<file path="src/rtl/order_judge.sv">
// Round controller behind the bit-compare stage: scores stable matches, runs the
// BCD countdown, requests new target patterns and drives the hint LEDs.
module order_judge #(
   parameter int TICK_DIV   = 50_000_000,
   parameter int ROUND_SECS = 30,
   parameter int MATCH_HOLD = 4,
   parameter int SETTLE_MAX = 16
) (
   input  logic       clk,
   input  logic       reset,
   input  logic [3:0] change,
   input  logic       advance,
   input  logic       practicle,
   input  logic       start,
   output logic [9:0] hint_led,
   output logic [7:0] score_bcd,
   output logic [7:0] time_bcd,
   output logic       new_order,
   output logic       game_over,
   output logic [1:0] state
);
   localparam int TW = $clog2(TICK_DIV);
   localparam int MW = $clog2(MATCH_HOLD + 1);
   localparam int SW = $clog2(SETTLE_MAX + 1);
   localparam logic [TW-1:0] TICK_LAST   = TW'(TICK_DIV - 1);
   localparam logic [MW-1:0] MATCH_LAST  = MW'(MATCH_HOLD - 1);
   localparam logic [SW-1:0] SETTLE_LAST = SW'(SETTLE_MAX - 1);
   localparam logic [7:0]    ROUND_BCD   = 8'(((ROUND_SECS / 10) << 4) | (ROUND_SECS % 10));

   typedef enum logic [1:0] {S_IDLE = 2'b00, S_PLAY = 2'b01, S_SETTLE = 2'b10, S_OVER = 2'b11} state_t;

   state_t        r_state;
   logic [TW-1:0] r_tick;
   logic [MW-1:0] r_match;
   logic [SW-1:0] r_settle;

   function automatic logic [7:0] bcd_dec(input logic [7:0] v);
      if (v[3:0] == 4'd0) return {v[7:4] - 4'd1, 4'd9};
      else                return {v[7:4], v[3:0] - 4'd1};
   endfunction

   function automatic logic [7:0] bcd_inc_sat(input logic [7:0] v);
      if (v == 8'h99)          return v;
      else if (v[3:0] == 4'd9) return {v[7:4] + 4'd1, 4'd0};
      else                     return {v[7:4], v[3:0] + 4'd1};
   endfunction

   logic       w_active, w_timed, w_full, w_tick_wrap, w_final, w_match, w_settle_exit;
   logic [7:0] w_time_dec, w_score_inc;
   logic [9:0] w_hint;

   assign w_active      = advance | practicle;
   assign w_timed       = advance;
   assign w_full        = (change == 4'hF);
   assign w_tick_wrap   = w_timed && (r_tick == TICK_LAST);
   assign w_time_dec    = bcd_dec(time_bcd);
   // Last second expiring takes the round to OVER even if a match lands in the same cycle
   assign w_final       = w_tick_wrap && (w_time_dec == 8'h00);
   assign w_match       = (r_state == S_PLAY) && w_full && (r_match == MATCH_LAST);
   assign w_settle_exit = !w_full || (r_settle == SETTLE_LAST);
   assign w_score_inc   = bcd_inc_sat(score_bcd);
   assign w_hint        = (change <= 4'd9) ? (10'b1 << change) : 10'b0;
   assign state         = r_state;

   always_ff @(posedge clk or posedge reset) begin
      if (reset) begin
         r_state   <= S_IDLE;
         r_tick    <= '0;
         r_match   <= '0;
         r_settle  <= '0;
         hint_led  <= '0;
         score_bcd <= 8'h00;
         time_bcd  <= ROUND_BCD;
         new_order <= 1'b0;
         game_over <= 1'b0;
      end else begin
         new_order <= 1'b0;
         if (!w_active) begin
            r_state   <= S_IDLE;
            r_tick    <= '0;
            r_match   <= '0;
            r_settle  <= '0;
            hint_led  <= '0;
            time_bcd  <= ROUND_BCD;
            game_over <= 1'b0;
         end else begin
            case (r_state)
               S_IDLE, S_OVER: begin
                  hint_led <= '0;
                  if (start) begin
                     r_state   <= S_PLAY;
                     r_tick    <= '0;
                     r_match   <= '0;
                     r_settle  <= '0;
                     score_bcd <= 8'h00;
                     time_bcd  <= ROUND_BCD;
                     new_order <= 1'b1;
                     game_over <= 1'b0;
                  end
               end
               default: begin
                  hint_led <= w_hint;
                  if (w_timed) begin
                     r_tick <= w_tick_wrap ? '0 : r_tick + 1'b1;
                     if (w_tick_wrap) time_bcd <= w_time_dec;
                  end
                  if (w_match) score_bcd <= w_score_inc;
                  if (r_state == S_PLAY) r_match <= (w_full && !w_match) ? r_match + 1'b1 : '0;
                  else                   r_settle <= r_settle + 1'b1;
                  if (w_final) begin
                     r_state   <= S_OVER;
                     game_over <= 1'b1;
                     hint_led  <= '0;
                  end else if (w_match) begin
                     r_state   <= S_SETTLE;
                     r_settle  <= '0;
                     new_order <= 1'b1;
                  end else if (r_state == S_SETTLE && w_settle_exit) begin
                     r_state <= S_PLAY;
                  end
               end
            endcase
         end
      end
   end
endmodule

</file>
<file path="config.mk">
export PLATFORM = ihp-sg13g2
export DESIGN_NAME = order_judge
export DESIGN_NICKNAME = d
export VERILOG_FILES = /design/src/rtl/order_judge.sv
export SDC_FILE = /design/constraint.sdc
export NUM_CORES = 1
export LEC_CHECK = 0
export ABC_AREA = 1
export BUFFER_PORTS_ARGS = -buffer_cell sg13g2_buf_2
export CAP_MARGIN = 40
export CORE_MARGIN = 25
export CORE_UTILIZATION = 52
export DETAILED_ROUTE_END_ITERATION = 12
export PLACE_DENSITY = 0.77
export SLEW_MARGIN = 30
export SYNTH_ARGS = -nofsm -noshare
export SYNTH_HDL_FRONTEND = slang
export SYNTH_SLANG_ARGS = --single-unit
</file>
<file path="constraint.sdc">
create_clock -name clk -period 1.7 [get_ports clk]
set_input_delay 0.255 -clock clk [delete_from_list [all_inputs] [get_ports clk]]
set_output_delay 0.255 -clock clk [all_outputs]
set_load 0.02 [all_outputs]
</file>
==> results of run 1 <==
-- cell families (layout without fill, tap and decap cells) --
family          count (synthesis)  in the layout  synth area share
compound gates                 54             54            0.0861
xor+xnor                        4              4           0.00991
buf+inv                        69            143            0.0700
flops                          64             64             0.535
simple gates                  199            199             0.299
-- worst max path at each step --
stage	to	from	cells after the start	slack [ns]
global route	r_tick[25]	r_tick[0]	11	0.005
floorplan	game_over	reset	1	0.12
CTS	r_tick[22]	r_tick[0]	11	0.19
finish	r_tick[22]	r_tick[0]	11	0.18
global placement	r_tick[16]	advance	12	0.18
detailed placement	r_settle[0]	advance	9	0.13
-- through the flow --
step           setup WS [ns]  instance area (um2)  total power [W]
6_report               0.175                 6710          0.00414
5_1_grt              0.00535                 6710          0.00432
4_1_cts                0.192                 6710          0.00417
3_5_place_dp           0.127                 6320          0.00306
3_3_place_gp           0.183                 6320          0.00304
2_1_floorplan          0.116                 5860          0.00283
-- sequential cells by signal, indices dropped and copies added (netlist names) --
register   flops
new_order      1
hint_led      10
r_tick        26
score_bcd      8
time_bcd       8
game_over      1
r_match        3
state          2
r_settle       5
-- power by group through the flow --
stage	Clock (W)	Combinational [W]	Sequential, W
floorplan	0	0.000415	0.00241
global placement	0	0.000669	0.00237
detailed placement	0	0.000686	0.00237
CTS	0.00113	0.000686	0.00235
global route	0.00119	0.000760	0.00237
finish	0.00111	0.000677	0.00235
-- placed cells by master (no fill, tap or decap), types with 12 or more instances in the layout --
master,count
nor2_1,46
buf_8,16
dfrbpq_1,64
nand3_1,19
inv_1,63
buf_1,20
o21ai_1,22
nor3_1,33
nand2_2,12
nand2_1,46
a21oi_1,27
buf_2,39
-- routing by layer --
metal,track usage,vias to the layer above
Metal1,-,1465
Metal2,0.151,1239
Metal4,0.000566,7
Metal5,0,-
Metal3,0.0960,82
-- worst max-delay path: stages, from the launching register on --
cell,delay [ns]
dfrbpq_1,0.22
nand2_2,0.08
nor2_2,0.07
nand2_2,0.09
nor2_2,0.10
nand3_1,0.14
nor3_2,0.11
nand3_1,0.21
nor3_2,0.17
nand2_2,0.09
nand2b_2,0.04
nor2b_2,0.09
-- final cells by class --
type                            count  area, um2  share of cell area
Clock buffer                       17        392              0.0584
Timing Repair Buffer               59        499              0.0743
Sequential cell                    64       3140               0.467
Inverter                           67        372              0.0554
Multi-Input combinational cell    257       2310               0.345
==> summary.txt, run 1 <==
Run status: complete, but fails checks
Failing checks: fanout limit
Clock Latency Late Sink: 0.33 ns
Syn Inst Count: 390
VDD IR max: 16200 uV
Sw Pwr: 0.000938 W
Hold path endpoint: hint_led[3]
# setup viols final: 0
Routed length on Metal2: 5170 um
Mean post-synth cell area: 15.0 um2
Crit path DAT: 1.73 ns
Hold crit path type: input port to flop
Slew @ Worst Pin: 0.321 ns
Root buffer cell: buf_4
Clk slew on worst S/H paths: 0.03 ns
Min-delay src: change[3]
Register-to-Register Path Depth: 11
Net count after synthesis: 399
Fill count: 559
Die Y: 156 um
Area Growth Syn to Fin: 14.6%
Die area: 24400 um2
Worst reg2reg setup slack: 0.18 ns
Pleak: 288 nW
WL Metal4: 442 um
Initial antenna violation count: 0
Worst reg2reg endpoint: r_tick[22]
Final core utilization: 0.623
Fmax: 0.656 GHz
Detailed-route wire length: 10300 um
WHS: 0.0769 ns
Hold-fix buffers, CTS: 0
Largest net degree at the start of global routing: 17
Clock share of power: 0.268
Dpl cells: 447
Sw Share: 0.227
Sequential share of the synthesized area: 0.535
# diodes: 0
CP Class: flop to flop
Io pins: 39
Ys Warns: 1
Top_reg_cell synth: dfrbpq_1
Max-cap viol count: 0
Internal: 0.00320 W
Unrepaired setup endpoints after global routing: false
Top cells by count, synth: dfrbpq_1 (64), inv_1 (63), nand2_1 (46), nor2_1 (46), nor3_1 (33)
Power density over the cells: 617 nW/um2
Post-route insts no fill: 464
Port buffer count: 38
Total GRT Usage: 0.0603
CP Capture Type: flop
Setup bufs post-CTS: 0
Number of global-route vias before repair: 2731
Chip width: 156 um
Clk_skew: 0.00435 ns
DR vias/cell: 6.02
Seq cells post-synth: 64
# DRC: 0
GR Overflow Total: 0
Most common cell in the synthesized netlist: dfrbpq_1
Starting Density: 0.544
R2r startpoint: r_tick[0]
Routed WL per cell: 22.3 um
Metal3 Wirelength: 4680 um
Worst setup SP type: flop
Well Taps: 0
Fraction of layout cells with a size suffix above 1: 0.190
Row cnt: 27
Core box area: 10800 um2
Final Critical Period: 1.52 ns
First-pass GRT wire length: 16400 um
Post-synth top area share: 0.535
Hold depth: 2
Sequential share of power: 0.568
H-tree depth: 4
Final TNS setup: 0 ns
Synth area leader: dfrbpq_1
Fin. max-slew vios: 0
DRT Pass-1 Iters: 4
GP Congestion: 0.528
Logic gate share of total power: 0.163
Cts bufs inserted: 17
CTS max path bufs: 2
ANT nets after route: 0
Detailed Place HPWL: 8130 um
Fin crit share: 0.897
Initial DRC count: 174
Synth unique cells: 26
Clock sink count: 64
Top sig layer: Metal5
Slew headroom: 0.872
Top post-synthesis cells by area: dfrbpq_1 (54%), inv_1 (5.9%), nand2_1 (5.7%), nor2_1 (5.7%), nor3_1 (5.1%)
Max-fanout violation count: 1
Synthesized cell area: 5860 um2
Worst-path maximum fanout: 5
Final Hold Vio Count: 0
Req. time, crit path: 1.91 ns
Layout Nets: 475
Via count: 2793
CTS tree: done
Post-CTS sizing: 0
Note: power is estimated with default switching activity, not from simulation.
==> run 2: changes to the inputs <==
HOLD_SLACK_MARGIN = 0.1   (was default)
clock period = 1.3 ns   (was 1.7 ns; I/O delays follow)
==> run 2 against run 1 <==
Effect of this change:
- the run ends with fanout limit, setup timing unresolved
- final area up 18%
- core utilization up 11 points
- non-clock buffer count up 109
- clock skew up 0.0013 ns
- total power up 41%
- critical endpoint is now r_tick[11]
- largest power group unchanged
- highest routed layer is now Metal4
==> summary.txt, run 2 (synthesis results as in run 1) <==
Starting Density: 0.544 (unchanged)
ANT nets after route: 0 (unchanged)
Final WS setup: -0.0510 ns (-0.226 ns)
Most frequent CP cell: buf_1
Dpl cells: 507 (+13%)
Slew @ Worst Pin: 0.202 ns (-0.119 ns)
CP Class: flop to flop
CTS tree: done
WHS: 0.168 ns (+0.0909 ns)
First-pass GRT wire length: 18400 um (+12%)
Chip width: 156 um (unchanged)
Crit-path max cell delay: 0.19 ns (-0.03 ns)
Io pins: 39 (unchanged)
Hold crit path type: input port to flop
Fin area: 7950 um2 (+18%)
Max-fanout violation count: 1 (unchanged)
Via count: 3314 (+19%)
Fill count: 454 (-19%)
Clock Latency Late Sink: 0.33 ns (about the same)
Most frequent cells in the layout: buf_1 (103), dfrbpq_1 (58), buf_2 (56)
Area Growth Syn to Fin: 35.6%
Final Hold Vio Count: 0 (unchanged)
Clk_skew: 0.00569 ns (+0.00134 ns)
GP Congestion: 0.519 (-1.6%)
DP Worst Slack: -0.125 ns (-0.252 ns)
DR vias/cell: 5.78 (-3.9%)
Run status: complete, but fails checks
Placed Instance Area: 6790 um2 (+7.5%)
GR Overflow Total: 0 (unchanged)
Well Taps: 0 (unchanged)
Port buffer count: 38 (unchanged)
CP Capture Type: flop
Initial antenna violation count: 0 (unchanged)
VDD IR max: 10200 uV (-37%)
Clock sink count: 64 (unchanged)
Slew headroom: 0.919 (+0.0475)
Core box area: 10800 um2 (unchanged)
Largest net degree at the start of global routing: 17 (unchanged)
Failing checks: fanout limit, setup timing
# diodes: 0 (unchanged)
Fmax: 0.740 GHz (+13%)
Biggest register: r_tick
Crit-path slowest cell: dfrbpq_2
Detailed-route wire length: 12600 um (+22%)
Die area: 24400 um2 (unchanged)
Most common cell after layout, fill and taps aside: buf_1
Clk slew on worst S/H paths: 0.03 ns (about the same)
Root buffer cell: buf_4
DRT Pass-1 Iters: 4 (unchanged)
Post-route insts no fill: 573 (+23%)
Fin. max-slew vios: 0 (unchanged)
Grt Metal2 use: 0.169 (+0.0177)
Initial DRC count: 312 (+79%)
Detailed Place HPWL: 8560 um (+5.3%)
Sequential Area: 3150 um2 (+0.35%)
Number of global-route vias before repair: 3046 (+12%)
Worst-path maximum fanout: 3 (-2)
GR Metal3 Demand/Resource: 0.106 (+0.0103)
Power density over the cells: 736 nW/um2 (+19%)
Buffers & Inverters on Critical Path: 9 (+9)
Area of the multi-input gates: 2590 um2 (+12%)
Req. time, crit path: 1.50 ns (-0.41 ns)
Critical path cell sequence: nand2_2, nor2_2, nand2_2, buf_2, buf_1, buf_2, buf_1, buf_1, buf_1, buf_1, buf_1, buf_1, o21ai_1, a22oi_1
Final Critical Period: 1.35 ns (-0.174 ns)
Grt Metal4 use: 0 (-0.000566)
# DRC: 0 (unchanged)
Crit path DAT: 1.55 ns (-0.18 ns)
Die Y: 156 um (unchanged)
Top flop regs: r_tick: 26 flops, hint_led: 10 flops
Unrepaired setup endpoints after global routing: true
CTS max path bufs: 2 (unchanged)
Worst setup SP type: flop
Total GRT Usage: 0.0670 (+0.00667)
Fraction of layout cells with a size suffix above 1: 0.307 (+0.118)
Crit-path leading delay family: buffers and inverters
Layout Nets: 584 (+23%)
Final TNS setup: -0.293 ns (-0.293 ns)
Row cnt: 27 (unchanged)
# setup viols final: 10 (+10)
Most Used Layer, Global Route: Metal2
Max reg flops: 26 (unchanged)
Max-cap viol count: 0 (unchanged)
H-tree depth: 4 (unchanged)
Routed WL per cell: 22.0 um (-1.2%)
Fin crit share: 1.04 (+0.142)
Pleak: 234 nW (-19%)
Cts bufs inserted: 17 (unchanged)
## run 2: changes by cell type in the layout (fill, tap and decap cells not counted), moves of 7 or more
cell     previous run  this run
inv_2               4        11
nand2_1            46        35
nor3_1             33        19
buf_1              20       103
nor3_2              4        18
nor2_2              8        22
nor2_1             46        32
buf_2              39        56
nand2_2            12        23
inv_1              63        53
## run 2: worst paths after layout
kind                                  from     endpoint  slack, ns  cells after the start
min in group asynchronous            reset  time_bcd[3]       0.49                      3
max in group asynchronous            reset  hint_led[7]       0.37                      5
worst max register to register   r_tick[8]   r_tick[11]      -0.05                     14
worst max-delay path             r_tick[8]   r_tick[11]      -0.05                     14
worst min register to register  r_match[2]   r_match[2]       0.28                      1
worst min-delay path             change[2]  hint_led[2]       0.17                      4
## run 2: power breakdown
group	switching, W	internal (W)	total, W
sequential	0.0000986	0.00297	0.00307
clock	0.000527	0.000925	0.00145
combinational	0.000797	0.000535	0.00133
## run 2: worst register-to-register path: cells and delay by family (launching register included)
family          cells  stage delay, ns
simple gates        3            0.21
compound gates      2            0.21
buf+inv             9            0.62
flops               1            0.19
## run 2: area by class of cell
type	instances	area share
sequential	64	0.396
multi-input combinational	257	0.326
timing repair buffer	168	0.178
inverter	67	0.0505
clock buffer	17	0.0493
## run 2: repair_timing
item                       4_1_cts  5_1_grt
hold endpoints to repair        10        3
gates resized for setup         13       70
hold buffers                     5        1
setup buffers                   10       37
pin swaps                        2       27
setup endpoints to repair       24       54
## run 2: layer usage
layer | share of wire | routed length, um
Metal4 | 0.061 | 773
Metal2 | 0.53 | 6640
Metal5 | 0 | 0
Metal3 | 0.41 | 5180
## run 2: stage by stage
| stage | utilization | total power (W) |
|---|---|---|
| after global routing | 0.737 | 0.00612 |
| after CTS | 0.686 | 0.00560 |
| after detailed placement | 0.630 | 0.00412 |
| after floorplan | - | 0.00370 |
| after global placement | 0.630 | 0.00408 |
| final | 0.737 | 0.00585 |
